===== config.mk =====
export PLATFORM = asap7
export DESIGN_NAME = modmul_prod_gen
export DESIGN_NICKNAME = d
export VERILOG_FILES = /design/src/rtl/modmul_prod_gen_pkg.sv /design/src/rtl/modmul_pipe_mac.sv /design/src/rtl/modmul_prod_gen.sv
export SDC_FILE = /design/constraint.sdc
export NUM_CORES = 2
export LEC_CHECK = 0
export BUFFER_PORTS_ARGS = -buffer_cell BUFx2_ASAP7_75t_R
export CAP_MARGIN = 15
export CORE_MARGIN = 0.75
export CORE_UTILIZATION = 57
export CORNER = TC
export DETAILED_ROUTE_END_ITERATION = 8
export PLACE_DENSITY = 0.76
export SYNTH_ARGS = -nofsm -noshare
export SYNTH_HDL_FRONTEND = slang
export SYNTH_SLANG_ARGS = --single-unit

===== constraint.sdc =====
# times in ps, capacitances in fF
create_clock -name clk -period 1090 [get_ports clk]
set_clock_uncertainty 20 [all_clocks]
set_input_delay 109 -clock clk [delete_from_list [all_inputs] [get_ports clk]]
set_output_delay 109 -clock clk [all_outputs]
set_load 0.5 [all_outputs]

===== src/rtl/modmul_prod_gen_pkg.sv =====
// Shared constants for the modular-multiply product generator and the
// Barrett reducer it feeds.
//   Q       : modulus, 2^24 - 2^18 + 1
//   Q2      : 2*Q, the reducer's final-correction bound
//   LAT_MUL : cycles from operand accept to product valid
//   LAT_RED : cycles from product valid to reduced word valid
//   N_COEF_W: width of the run-length input
package modmul_prod_gen_pkg;

    localparam logic [23:0] Q        = 24'd16515073;
    localparam logic [24:0] Q2       = 25'd33030146;
    localparam int          LAT_MUL  = 2;
    localparam int          LAT_RED  = 3;
    localparam int          N_COEF_W = 9;

endpackage


===== src/rtl/modmul_pipe_mac.sv =====
// Two-stage a*b + c*d pipeline with its valid delay.
//   clk, rst   : clock, synchronous active-high reset
//   fire_i     : operand set accepted this cycle
//   mode_i     : 0 -> a*b, 1 -> a*b + c*d
//   a_i..d_i   : 24-bit operands
//   prod_o     : 49-bit sum of products, holds when prod_en_o = 0
//   prod_en_o  : prod_o valid, a pure LAT_MUL-cycle delay of fire_i
module modmul_pipe_mac (
    input  logic        clk,
    input  logic        rst,
    input  logic        fire_i,
    input  logic        mode_i,
    input  logic [23:0] a_i,
    input  logic [23:0] b_i,
    input  logic [23:0] c_i,
    input  logic [23:0] d_i,
    output logic [48:0] prod_o,
    output logic        prod_en_o
);

    logic [23:0] a_q, b_q, c_q, d_q;
    logic        vld0_q;
    logic [47:0] ab_q, cd_q;
    logic        vld1_q;
    logic [48:0] prod_q;
    logic        vld2_q;

    // The operand register is loaded on the accepting edge itself, so the
    // two multiplier stages land one and two edges after the accept.
    // NOTE: every flop here, data included, is reset so that prod reads 0
    // after reset and an aborted run leaves no stale valid bits behind; all
    // sequential state uses non-blocking assignments.
    always_ff @(posedge clk) begin
        if (rst) begin
            a_q       <= '0;
            b_q       <= '0;
            c_q       <= '0;
            d_q       <= '0;
            vld0_q    <= 1'b0;
            ab_q      <= '0;
            cd_q      <= '0;
            vld1_q    <= 1'b0;
            prod_q    <= '0;
            vld2_q    <= 1'b0;
        end else begin
            vld0_q <= fire_i;
            vld1_q <= vld0_q;
            vld2_q <= vld1_q;
            if (fire_i) begin
                a_q <= a_i;
                b_q <= b_i;
                // Zeroing c/d in mode 0 makes the c*d term vanish downstream.
                c_q <= mode_i ? c_i : 24'd0;
                d_q <= mode_i ? d_i : 24'd0;
            end
            if (vld0_q) begin
                ab_q <= {24'd0, a_q} * {24'd0, b_q};
                cd_q <= {24'd0, c_q} * {24'd0, d_q};
            end
            if (vld1_q) begin
                prod_q <= {1'b0, ab_q} + {1'b0, cd_q};
            end
        end
    end

    assign prod_o    = prod_q;
    assign prod_en_o = vld2_q;

endmodule


===== src/rtl/modmul_prod_gen.sv =====
// Front-end producer for the 49-bit-input Barrett reducer mod Q.
// Frames a run of coefficients, issues products to the reducer and tracks
// its latency so result-valid, last and done line up with reducer output.
//   clk, rst          : clock, synchronous active-high reset
//   start, n_coef     : begin a run of n_coef sets (0 means 256), IDLE only
//   in_valid/in_ready : operand-set handshake
//   in_mode           : 0 -> a*b, 1 -> a*b + c*d
//   in_a..in_d        : 24-bit operands, expected < Q
//   prod, prod_en     : reducer data input and enable
//   res_valid/res_last: reducer output valid / final coefficient of the run
//   done              : one-cycle pulse once the run has drained
//   range_err         : sticky, an accepted operand was >= Q
//   busy              : not IDLE
module modmul_prod_gen
    import modmul_prod_gen_pkg::*;
(
    input  logic                clk,
    input  logic                rst,
    input  logic                start,
    input  logic [N_COEF_W-1:0] n_coef,
    input  logic                in_valid,
    output logic                in_ready,
    input  logic                in_mode,
    input  logic [23:0]         in_a,
    input  logic [23:0]         in_b,
    input  logic [23:0]         in_c,
    input  logic [23:0]         in_d,
    output logic [48:0]         prod,
    output logic                prod_en,
    output logic                res_valid,
    output logic                res_last,
    output logic                done,
    output logic                range_err,
    output logic                busy
);

    localparam int                  LAT_TOT    = LAT_MUL + LAT_RED;
    localparam logic [2:0]          DRAIN_LOAD = 3'(LAT_TOT);
    localparam logic [N_COEF_W-1:0] RUN_MAX    = N_COEF_W'(256);

    typedef enum logic [1:0] {
        S_IDLE,
        S_RUN,
        S_DRAIN,
        S_DONE
    } state_t;

    state_t              state_q;
    logic [N_COEF_W-1:0] remaining_q;
    logic [2:0]          drain_q;
    logic                range_err_q;
    logic                fin_q;
    logic [LAT_RED-1:0]  rv_q;
    logic [LAT_TOT-1:0]  last_q;

    logic accept;
    logic range_hit_d;

    assign accept = in_valid & in_ready;

    // c and d only contribute in mode 1, so only then are they range-checked.
    assign range_hit_d = (in_a >= Q) | (in_b >= Q)
                       | (in_mode & ((in_c >= Q) | (in_d >= Q)));

    always_ff @(posedge clk) begin
        if (rst) begin
            state_q     <= S_IDLE;
            remaining_q <= '0;
            drain_q     <= '0;
            range_err_q <= 1'b0;
            fin_q       <= 1'b0;
            rv_q        <= '0;
            last_q      <= '0;
        end else begin
            // fin_q marks the final accept on the same edge the operands are
            // captured, so LAT_TOT more stages align it with res_valid.
            fin_q  <= accept && (remaining_q == N_COEF_W'(1));
            rv_q   <= {rv_q[LAT_RED-2:0], prod_en};
            last_q <= {last_q[LAT_TOT-2:0], fin_q};

            case (state_q)
                S_IDLE: begin
                    if (start) begin
                        state_q     <= S_RUN;
                        remaining_q <= (n_coef == '0) ? RUN_MAX : n_coef;
                        range_err_q <= 1'b0;
                    end
                end
                S_RUN: begin
                    if (accept) begin
                        remaining_q <= remaining_q - N_COEF_W'(1);
                        if (range_hit_d) begin
                            range_err_q <= 1'b1;
                        end
                        if (remaining_q == N_COEF_W'(1)) begin
                            state_q <= S_DRAIN;
                            drain_q <= DRAIN_LOAD;
                        end
                    end
                end
                S_DRAIN: begin
                    if (drain_q == '0) begin
                        state_q <= S_DONE;
                    end else begin
                        drain_q <= drain_q - 3'd1;
                    end
                end
                S_DONE: begin
                    state_q <= S_IDLE;
                end
                default: begin
                    state_q <= S_IDLE;
                end
            endcase
        end
    end

    modmul_pipe_mac u_mac (
        .clk       (clk),
        .rst       (rst),
        .fire_i    (accept),
        .mode_i    (in_mode),
        .a_i       (in_a),
        .b_i       (in_b),
        .c_i       (in_c),
        .d_i       (in_d),
        .prod_o    (prod),
        .prod_en_o (prod_en)
    );

    assign in_ready  = (state_q == S_RUN);
    assign busy      = (state_q != S_IDLE);
    assign done      = (state_q == S_DONE);
    assign range_err = range_err_q;
    assign res_valid = rv_q[LAT_RED-1];
    assign res_last  = last_q[LAT_TOT-1];

endmodule


===== asap7_excerpts/config.mk =====
# From asap7/config.mk (excerpt)
# A value set with ?= is a default, which the design's own settings replace.
export DONT_USE_CELLS          = *x1p*_ASAP7* *xp*_ASAP7*
export DONT_USE_CELLS          += SDF* ICG*
export PLACE_DENSITY ?= 0.60
export MIN_ROUTING_LAYER       ?= M2
export MIN_CLK_ROUTING_LAYER   ?= M4
export MAX_ROUTING_LAYER       ?= M7

===== asap7_excerpts/tech.lef =====
# From asap7/lef/asap7_tech_1x_201209.lef (excerpt)
LAYER M1
  TYPE ROUTING ;
  DIRECTION VERTICAL ;
  PITCH 0.036 ;
  WIDTH 0.018 ;
END M1
LAYER M2
  TYPE ROUTING ;
  DIRECTION HORIZONTAL ;
  WIDTH 0.018 ;
  PITCH 0.045 0.036 ;
END M2
LAYER M3
  TYPE ROUTING ;
  DIRECTION VERTICAL ;
  PITCH 0.036 ;
  WIDTH 0.018 ;
END M3
LAYER M4
  TYPE ROUTING ;
  DIRECTION HORIZONTAL ;
  PITCH 0.048 ;
  WIDTH 0.024 ;
END M4
LAYER M5
  TYPE ROUTING ;
  DIRECTION VERTICAL ;
  PITCH 0.048 ;
  WIDTH 0.024 ;
END M5
LAYER M6
  TYPE ROUTING ;
  DIRECTION HORIZONTAL ;
  PITCH 0.064 ;
  WIDTH 0.032 ;
END M6
LAYER M7
  TYPE ROUTING ;
  DIRECTION VERTICAL ;
  PITCH 0.064 ;
  WIDTH 0.032 ;
  TYPE ROUTING ;
  DIRECTION VERTICAL ;
END M7
# From asap7/lef/asap7sc7p5t_28_R_1x_220121a.lef (excerpt)
SITE asap7sc7p5t
  CLASS CORE ;
  SIZE 0.054 BY 0.270 ;
END asap7sc7p5t

===== asap7_excerpts/setRC.tcl =====
# From asap7/setRC.tcl (excerpt)
# kohm/um and fF/um, for estimates until the routed wires are extracted.
set_layer_rc -layer M2 -resistance 4.62311E-02 -capacitance 1.84542E-01
set_layer_rc -layer M3 -resistance 3.63251E-02 -capacitance 1.53955E-01
set_layer_rc -layer M4 -resistance 2.03083E-02 -capacitance 1.89434E-01
set_layer_rc -layer M5 -resistance 1.93005E-02 -capacitance 1.71593E-01
set_layer_rc -layer M6 -resistance 1.18619E-02 -capacitance 1.76146E-01
set_layer_rc -layer M7 -resistance 1.25311E-02 -capacitance 1.47030E-01
set_wire_rc -signal -resistance 3.23151E-02 -capacitance 1.73323E-01
set_wire_rc -clock -resistance 5.13971E-02 -capacitance 1.44549E-01

===== asap7_excerpts/cells.lib =====
/* An excerpt, not the whole library; the values are those that the flow read. Cells: for some kinds
   of gate, the type with the most total area after synthesis. Some cells of the worst setup path
   after synthesis are included. Delay tables are given for some arcs of that path, cut to the rows
   and columns near its slews and loads. Where several tables fit an arc's edges, the slowest sets
   its delay; tables that set no delay on this path are left out. Units and nominal conditions, the
   same in each file, are given once. Other cells, attributes and tables are omitted. */
/* asap7/lib/NLDM/asap7sc7p5t_INVBUF_RVT_TT_nldm_220122.lib.gz */
library (asap7sc7p5t_INVBUF_RVT_TT_nldm_211120) {
  delay_model : table_lookup;
  capacitive_load_unit (1,ff);
  leakage_power_unit : "1pW";
  time_unit : "1ps";
  voltage_unit : "1V";
  nom_temperature : 25;
  nom_voltage : 0.7;
  operating_conditions (PVT_0P7V_25C) {
    process : 1;
    temperature : 25;
    voltage : 0.7;
  }
  cell (INVx1_ASAP7_75t_R) {
    area : 0.04374;
    leakage_power () {
      value : 51.1588;
    }
    pin (Y) {
      direction : output;
      function : "!A";
    }
    pin (A) {
      direction : input;
      capacitance : 0.619928;
    }
  }
}
/* asap7/lib/NLDM/asap7sc7p5t_OA_RVT_TT_nldm_211120.lib.gz */
library (asap7sc7p5t_OA_RVT_TT_nldm_211120) {
  lu_table_template (delay_template_7x7_x1) {
    variable_1 : input_net_transition;
    variable_2 : total_output_net_capacitance;
  }
  cell (OAI21x1_ASAP7_75t_R) {
    area : 0.11664;
    pin (Y) {
      direction : output;
      function : "(!A1 * !A2) + (!B)";
      timing () {
        related_pin : "B";
        timing_sense : negative_unate;
        timing_type : combinational;
        when : "(!A1 * A2)";
        cell_rise (delay_template_7x7_x1) {
          index_1 ("10, 20");
          index_2 ("1.44, 2.88, 5.76");
          values ( \
            "9.22537, 12.1412, 17.976", \
            "12.2765, 15.8883, 21.7398" \
          );
        }
      }
    }
    pin (A1) {
      direction : input;
      capacitance : 1.1124;
    }
    pin (A2) {
      direction : input;
      capacitance : 0.952497;
    }
    pin (B) {
      direction : input;
      capacitance : 1.25069;
    }
  }
}
/* asap7/lib/NLDM/asap7sc7p5t_SEQ_RVT_TT_nldm_220123.lib */
library (asap7sc7p5t_SEQ_RVT_TT_nldm_220123) {
  lu_table_template (delay_template_7x7) {
    variable_1 : input_net_transition;
    variable_2 : total_output_net_capacitance;
  }
  cell (DFFHQNx1_ASAP7_75t_R) {
    area : 0.2916;
    pin (QN) {
      direction : output;
      function : "IQN";
      timing () {
        related_pin : "CLK";
        timing_sense : non_unate;
        timing_type : rising_edge;
        cell_rise (delay_template_7x7) {
          index_1 ("5, 10, 20");
          index_2 ("0.72, 1.44");
          values ( \
            "46.8856, 51.7585", \
            "48.6113, 53.4897", \
            "51.8696, 56.7494" \
          );
        }
      }
    }
    pin (CLK) {
      direction : input;
      capacitance : 0.474736;
    }
    pin (D) {
      direction : input;
      capacitance : 0.558822;
    }
    ff (IQN,IQNN) {
      clocked_on : "CLK";
      next_state : "!D";
    }
  }
}
/* asap7/lib/NLDM/asap7sc7p5t_SIMPLE_RVT_TT_nldm_211120.lib.gz */
library (asap7sc7p5t_SIMPLE_RVT_TT_nldm_211120) {
  lu_table_template (delay_template_7x7_x1) {
    variable_1 : input_net_transition;
    variable_2 : total_output_net_capacitance;
  }
  cell (AND2x2_ASAP7_75t_R) {
    area : 0.08748;
    pin (Y) {
      direction : output;
      function : "(A * B)";
      timing () {
        related_pin : "B";
        timing_sense : positive_unate;
        timing_type : combinational;
        cell_fall (delay_template_7x7_x1) {
          index_1 ("10, 20");
          index_2 ("1.44, 2.88");
          values ( \
            "20.6979, 23.8095", \
            "24.3725, 27.4639" \
          );
        }
      }
    }
    pin (A) {
      direction : input;
      capacitance : 0.483326;
    }
    pin (B) {
      direction : input;
      capacitance : 0.526322;
    }
  }
  cell (FAx1_ASAP7_75t_R) {
    area : 0.20412;
    leakage_power () {
      value : 212.189;
    }
    pin (CON) {
      direction : output;
      function : "(!A * !B) + (!A * !CI) + (!B * !CI)";
    }
    pin (SN) {
      direction : output;
      function : "(A * B * !CI) + (A * !B * CI) + (!A * B * CI) + (!A * !B * !CI)";
      timing () {
        related_pin : "CON";
        timing_sense : negative_unate;
        timing_type : combinational_rise;
        when : "(!A * !B * CI)";
        cell_rise (delay_template_7x7_x1) {
          index_1 ("10, 20, 40, 80");
          index_2 ("0.72, 1.44");
          values ( \
            "13.0573, 17.3881", \
            "16.4957, 20.8847", \
            "21.7195, 27.3014", \
            "28.6751, 36.5068" \
          );
        }
      }
    }
    pin (A) {
      direction : input;
      capacitance : 1.82696;
    }
    pin (B) {
      direction : input;
      capacitance : 1.99671;
    }
    pin (CI) {
      direction : input;
      capacitance : 1.49446;
    }
  }
  cell (NOR2x1_ASAP7_75t_R) {
    area : 0.08748;
    leakage_power () {
      value : 82.0628;
    }
    pin (Y) {
      direction : output;
      function : "(!A * !B)";
      timing () {
        related_pin : "A";
        timing_sense : negative_unate;
        timing_type : combinational;
        cell_fall (delay_template_7x7_x1) {
          index_1 ("40, 80, 160");
          index_2 ("1.44, 2.88, 5.76");
          values ( \
            "21.9899, 28.065, 37.7846", \
            "29.4085, 37.7984, 50.833", \
            "39.8485, 51.2644, 69.1063" \
          );
        }
      }
    }
    pin (A) {
      direction : input;
      capacitance : 1.00136;
    }
    pin (B) {
      direction : input;
      capacitance : 1.01718;
    }
  }
}

* Word level (Yosys, flattened, before mapping) *
Cells that the tools add are included.

cells by class
  bitwise gates (word level) = 5
  $add $sub $neg = 3
  mux-type cells = 19
  equal/unequal tests = 10
  reductions and logical operators = 11
  $mul = 2
  $lt $le $gt $ge = 4

operators by type and width
  cell                                                                number
  24-bit >= comparator, second input constant                         4
  24-bit by 24-bit multiplier with 48-bit output                      2
  48-bit by 48-bit adder with 49-bit output                           1
  24-bit two-way mux                                                  2
  9-bit two-way mux                                                   3
  9-bit one-hot mux with 2 select lines                               1
  4-bit AND reduction                                                 3
  9-bit by 1-bit == test with 1-bit output, second input constant     1
  9-bit logical NOT                                                   1
  3-bit two-way mux                                                   3
  9-bit by 1-bit subtractor with 9-bit output, second input constant  1
  2-bit two-way mux                                                   4
  2-bit one-hot mux with 4 select lines                               1
  2-bit by 1-bit != test with 1-bit output, second input constant     3
  2-bit != test, second input constant                                3
  3-bit one-hot mux with 2 select lines                               1
  2-bit nonzero test                                                  3
  2-bit == test, second input constant                                2
  3-bit logical NOT                                                   1
  1-bit two-way mux                                                   3
  1-bit bitwise OR                                                    3
  3-bit AND reduction                                                 1
  3-bit by 1-bit subtractor with 3-bit output, second input constant  1
  1-bit bitwise AND                                                   2
  other kinds (4)                                                     4

storage, ports and cells
  input port bits = 110
  logic and storage cells = 71
  register bits after elaboration = 268
  output and inout bits = 56

* Depth between registers and ports, before layout *
  depth after elaboration = 7
  gate-level depth with buffers = 29
  mapped depth without buffers = 25

* Cells and area by module *
From an unflattened synthesis, not the netlist that was laid out.

unflattened totals
  cells, all modules = 6772
  area, all modules = 738.040 µm²

by module, submodules not included
  module           area an instance (µm²)  cells each  seq. area each (µm²)  instances
  modmul_pipe_mac  716.651                 6599        71.150                1
  modmul_prod_gen  21.389                  173         6.998                 1

* Least setup slack after synthesis *
OpenSTA, ideal clock, no wires.

  path kind = reg2reg
  start = register u_mac.a_q[22]
  end = register u_mac.ab_q[42]
  setup time = 6.8 ps
  cell stages (with the launch flop) = 29
  path slack = 94.8 ps
  arrival time = 968.4 ps
  period minus slack after synthesis = 995.2 ps
  buffers on the path = 4
  data required time = 1063.2 ps
  path through = DFFHQNx1 -> BUFx2 -> BUFx2 -> BUFx2 -> BUFx2 -> NOR2x1 -> FAx1 -> INVx1 -> FAx1 -> INVx1 -> FAx1 -> INVx1 -> FAx1 -> INVx1 -> FAx1 -> INVx1 -> FAx1 -> INVx1 -> FAx1 -> XNOR2x2 -> OR4x1 -> AO21x1 -> AND2x2 -> OAI21x1 -> AO21x1 -> AO21x1 -> AO21x1 -> XNOR2x2 -> OA211x2

on the way
  cells in the longest elaborated chain, start to end = 1

RTL lines
  item                                            line                   RTL
  start: declaration                              modmul_pipe_mac.sv:21  logic [23:0] a_q, b_q, c_q, d_q;
  start signal: assignment                        modmul_pipe_mac.sv:50  a_q <= a_i;
  24-bit by 24-bit multiplier with 48-bit output  modmul_pipe_mac.sv:57  ab_q <= {24'd0, a_q} * {24'd0, b_q};
  end signal: assignment                          modmul_pipe_mac.sv:57
  end: declaration                                modmul_pipe_mac.sv:23  logic [47:0] ab_q, cd_q;

No other way between the ends.
A chain may end at the register's enable or synchronous reset.

* Worst setup path after layout *
  start = register u_mac.d_q[4]
  end = register u_mac.cd_q[47]

on the way
  cells in the longest elaborated chain, start to end = 1

RTL lines
  item                                            line                   RTL
  start: declaration                              modmul_pipe_mac.sv:21
  start signal: assignment                        modmul_pipe_mac.sv:54  d_q <= mode_i ? d_i : 24'd0;
  24-bit by 24-bit multiplier with 48-bit output  modmul_pipe_mac.sv:58  cd_q <= {24'd0, c_q} * {24'd0, d_q};
  end signal: assignment                          modmul_pipe_mac.sv:58
  end: declaration                                modmul_pipe_mac.sv:23

No other way between the ends.

* Cells and area after synthesis, for the excerpt's cell types *
cells by type
  cell type                      number  area of all instances (µm²)
  FAx1                           945     192.893
  NOR2x1                         1137    99.465
  INVx1                          1833    80.175
  DFFHQNx1                       268     78.149
  AND2x2                         141     12.335
  OAI21x1                        43      5.016
  types not in the excerpt (35)  2367    264.860
  total                          6734    732.893

* Cell delays on the worst setup path before layout *
OpenSTA, ideal clock, no wires.

start of the path
  path kind = reg2reg
  clock arrival at the launching flip-flop = 0.0 ps

arc by arc
  cell type         pins       edges         slew at the input (ps)  load (fF)  cell delay (ps)
  DFFHQNx1          CLK to QN  rise to rise  0.0                     0.53       43.9
  BUFx2             A to Y     rise to rise  16.1                    6.69       32.2
  BUFx2             A to Y     rise to rise  32.9                    6.00       35.6
  BUFx2             A to Y     rise to rise  30.3                    5.56       34.0
  BUFx2             A to Y     rise to rise  28.3                    9.64       41.6
  NOR2x1            A to Y     rise to fall  45.8                    2.00       25.5
  FAx1              B to CON   fall to rise  26.8                    1.98       37.5
  FAx1              CON to SN  rise to fall  55.1                    0.62       19.6
  INVx1             A to Y     fall to rise  26.1                    1.82       18.6
  FAx1              A to CON   rise to fall  22.4                    1.92       26.3
  FAx1              CON to SN  fall to rise  38.2                    0.62       20.5
  INVx1             A to Y     rise to fall  34.2                    1.49       16.8
  [... 8 more ...]  -          -             -                       -          -
  INVx1             A to Y     fall to rise  25.2                    2.00       19.1
  FAx1              B to SN    rise to rise  23.5                    4.15       99.9
  XNOR2x2           B to Y     rise to fall  120.9                   0.57       49.6
  OR4x1             D to Y     fall to fall  10.6                    0.57       37.0
  AO21x1            A2 to Y    fall to fall  13.0                    0.92       22.1
  AND2x2            B to Y     fall to fall  11.2                    1.82       22.0
  OAI21x1           B to Y     fall to rise  11.2                    1.52       9.8
  AO21x1            A1 to Y    rise to rise  23.2                    1.52       24.2
  AO21x1            A1 to Y    rise to rise  17.9                    1.54       23.3
  AO21x1            A2 to Y    rise to rise  17.9                    0.94       21.6
  XNOR2x2           B to Y     rise to fall  13.0                    0.52       34.1
  OA211x2           A2 to Y    fall to fall  8.9                     0.56       30.2

end of the path
  arrival time = 968.4 ps
  data required time = 1063.2 ps
  path slack = 94.8 ps

==> metrics.md <==
| Metric | Value |
|---|---|
| Post-route ant nets | 0 |
| GRT M2 Usage | 32.2% |
| Max-cap violations | 0 |
| Worst slew margin | 20.1% |
| Max Root-Sink Buffers | 3 |
| DPL Wire Length | 13.5 mm |
| IO Count | between 150 and 200 |
| CTS Hold Bufs | 0 |
| Core box area | 1280 µm² |
| GR Util M4 | approximately 4.3% |
| Global-route wire length before repair | between 20 and 30 mm |
| Cell area after synthesis | 733 µm² |
| Finish-stage setup viols | 0 |
| Outcome | complete, no violations |
| Place WS | slightly above 50 ps |
| DR pass1 iterations | 4 |
| IO Port Bufs | about 170 |
| Final Wtd Congestion | 0.627 |
| Vias in the first global route | 49480 |
| R2R cell count | 23 |
| Slew @ Worst Pin | 256 ps |
| Fillers | 6690 |
| Synthesis warning total | 1 |
| Buffer type at the clock tree root | BUFx8 |
| Final hold vios | 0 |
| Crit path capture type | flop |
| Sequential element share of the synthesized area | around a tenth |
| GRT Resource Usage Total | 14.1% |
| Clock slew at reported path FFs | 20 ps |
| H-tree Lvls | 1 |
| Remaining routing DRC violations | 0 |
| Worst EP arrival | 1108 ps |
| PwrDens | around 1000 nW/µm² |
| Synth Register Bits | approximately 270 |
| Final net count | 7771 |
| Fmax | approximately 960 MHz |
| Starting density of the core | 57.4% |
| Share of cells above drive strength 1 | 25.2% |
| WHS Endpoint | u_mac.a_q[3] |
| Mapped Nets | 7789 |
| Final core occ | 59.0% |
| R2R setup slack | about 43 ps |
| Via density | 7.19 |
| First DRT Iteration DRCs | 1120 |
| RSZ-0062 raised after global routing | no |
| Wire per inst | 2.26 µm |
| Synth Area per Inst | 0.109 µm² |
| Die X | about 37 µm |
| Final period util | 96.0% |
| HP Start | in_a[3] |
| Worst Setup Slack, final | 43.1 ps |
| Static power due to leakage | 770 nW |
| Num CTS Buffers | 19 |
| Worst Hold Class | in -> reg |
| Area grow syn2layout | 2.77% |
| Hold path cells | 2 |
| Library cells used by synthesis | 41 |
| Commonest non-fill, non-tap cell in the layout | INVx1 |
| Final wirelength | 16.0 mm |
| Fin crit period | between 1000 and 1500 ps |
| GRT Residual Overflow | 0 |
| Total vias in the final route | 50763 |
| Crit start category | flop |
| Site Rows | 132 |
| Worst vdd ir | 1210 µV |
| Largest net degree at the start of global routing | 99 |
| Worst Path Required | 1151 ps |
| Commonest non-fill, non-tap cells in the layout | 1831 x INVx1, 1137 x NOR2x1, 945 x FAx1, 266 x DFFHQNx1, 249 x XNOR2x2 |
| Num Clock Sinks | 268 |
| Ant. Diodes | 0 |
| Worst-Skew Late Latency | 97 ps |
| Setup TNS | 0 ps |
| Cell count after synthesis | 6734 |
| GRT M3 Usage | a little under a third |
| Reg-to-reg startpoint | u_mac.d_q[4] |
| FF-to-FF End | u_mac.cd_q[47] |
| Final hold slack | 12.6 ps |
| Critical Setup Path Class | reg -> reg |
| Max-slew violation count | 0 |
| Die area | around 1400 µm² |
| Die Ht | ~37 µm |
| CTS tree | built |
| Most Used Layer, Global Route | M2 |
| Worst Path Max Fanout | 11 |
[metrics by stage]
stage	cell area, µm²	total power [mW]	instances
2_1_floorplan	733	0.491	6734
6_report	753	0.782	7058
5_1_grt	753	0.802	7058
4_1_cts	753	0.783	7055
3_5_place_dp	745	0.526	7023
3_3_place_gp	745	0.524	7023
[where the power goes]
part / switching (mW) / internal [mW] / total (mW)
Combinational: 0.114 / 0.0737 / 0.188
Clock: 0.126 / 0.139 / 0.265
Sequential: 0.0215 / 0.307 / 0.329
[worst max-delay path by stage]
| stage | start | to | slack (ps) | depth (start not counted) |
|---|---|---|---|---|
| final | u_mac.d_q[4] | u_mac.cd_q[47] | 43 | 23 |
| after CTS | u_mac.c_q[6] | u_mac.cd_q[42] | 47 | 25 |
| after global routing | u_mac.c_q[6] | u_mac.cd_q[47] | 9 | 22 |
| after floorplan | u_mac.a_q[22] | u_mac.ab_q[42] | 95 | 28 |
| after global placement | u_mac.c_q[6] | u_mac.cd_q[42] | 62 | 25 |
| after detailed placement | u_mac.d_q[4] | u_mac.cd_q[47] | 51 | 23 |
[cell type report]
class,instances,area (µm²),area share [%]
inverters,1833,80.2,10.7
clock buffers,22,6.74,0.894
repair buffers,348,30.5,4.05
flip-flops and latches,268,78.2,10.4
clock inverters,10,1.60,0.213
well taps,331,9.65,1.28
multi-input cells,4246,546,72.5
[critical path: stages, from the launching register on]
cell	delay (ps)
DFFHQNx1	104
BUFx3	51
NOR2x1	21
FAx1	44
INVx1	20
FAx1	42
INVx1	19
FAx1	43
INVx1	19
FAx1	69
XOR2x2	49
FAx1	41
INVx1	20
FAx1	105
XOR2x2	62
AO32x1	33
OA211x2	36
AOI211x1	41
AO211x2	34
AO32x2	40
OAI21x1	27
AO21x1	26
AND4x1	30
OA211x2	26
[synth_stat cells, drive strengths merged]
cell type | number | share of area [%]
INV | 1833 | 11
NOR2 | 1138 | 14
FA | 945 | 26
BUF | 387 | 3.9
DFFHQN | 268 | 11
XNOR2 | 251 | 5.5
XOR2 | 242 | 5.3
OR2 | 241 | 2.9
NAND2 | 202 | 2.4
OA211 | 166 | 2.6
AND2 | 141 | 1.7
MAJ | 125 | 2.2
AO21 | 124 | 1.5
OA21 | 106 | 1.5
OR3 | 95 | 1.1
AO32 | 65 | 1.0
AND3 | 59 | 0.70
AO22 | 56 | 1.0
AOI21 | 54 | 0.86
OR4 | 53 | 0.74
OAI21 | 43 | 0.68
AND4 | 24 | 0.33
OA22 | 20 | 0.40
AOI211 | 15 | 0.36
OAI22 | 14 | 0.28
AO221 | 12 | 0.24
NOR3 | 11 | 0.24
OA31 | 11 | 0.33
OR5 | 11 | 0.18
AOI22 | 6 | 0.12
AND5 | 4 | 0.064
AO211 | 4 | 0.13
NAND3 | 3 | 0.066
AO31 | 2 | 0.064
OA222 | 2 | 0.048
AOI221 | 1 | 0.028
[cells by family (layout without fill, tap and decap cells)]
logic type,Yosys count,count (layout),share of synthesized area (%)
buf+inv,2220,2213,14.8
simple gates,1982,1982,24.0
fa+ha+maj,1070,1070,28.6
compound gates,701,701,11.2
xor+xnor,493,493,10.8
flops,268,268,10.7
[metal layers]
metal	wire [µm]	part of all wire, %	vias up
M1	-	-	17725
M2	5000	31	28972
M3	8300	52	3768
M4	2320	14	286
M5	350	2.2	10
M6	9	0.056	2
M7	1	0.0063	-
[state kept, by name, indices dropped and copies added (netlist names), 2 cells and up]
name          cells
drain_q           3
u_mac.prod_o     49
u_mac.c_q        24
u_mac.cd_q       48
u_mac.ab_q       48
u_mac.b_q        24
u_mac.a_q        24
state_q           2
remaining_q       9
rv_q              3
u_mac.d_q        24
last_q            5
[repair_timing]
item / 4_1_cts / 5_1_grt
setup endpoints to repair: 0 / 2
hold endpoints to repair: 0 / 0
gates resized for setup: 0 / 0
setup buffers: 0 / 3
Note: power is estimated with default switching activity, not from simulation.
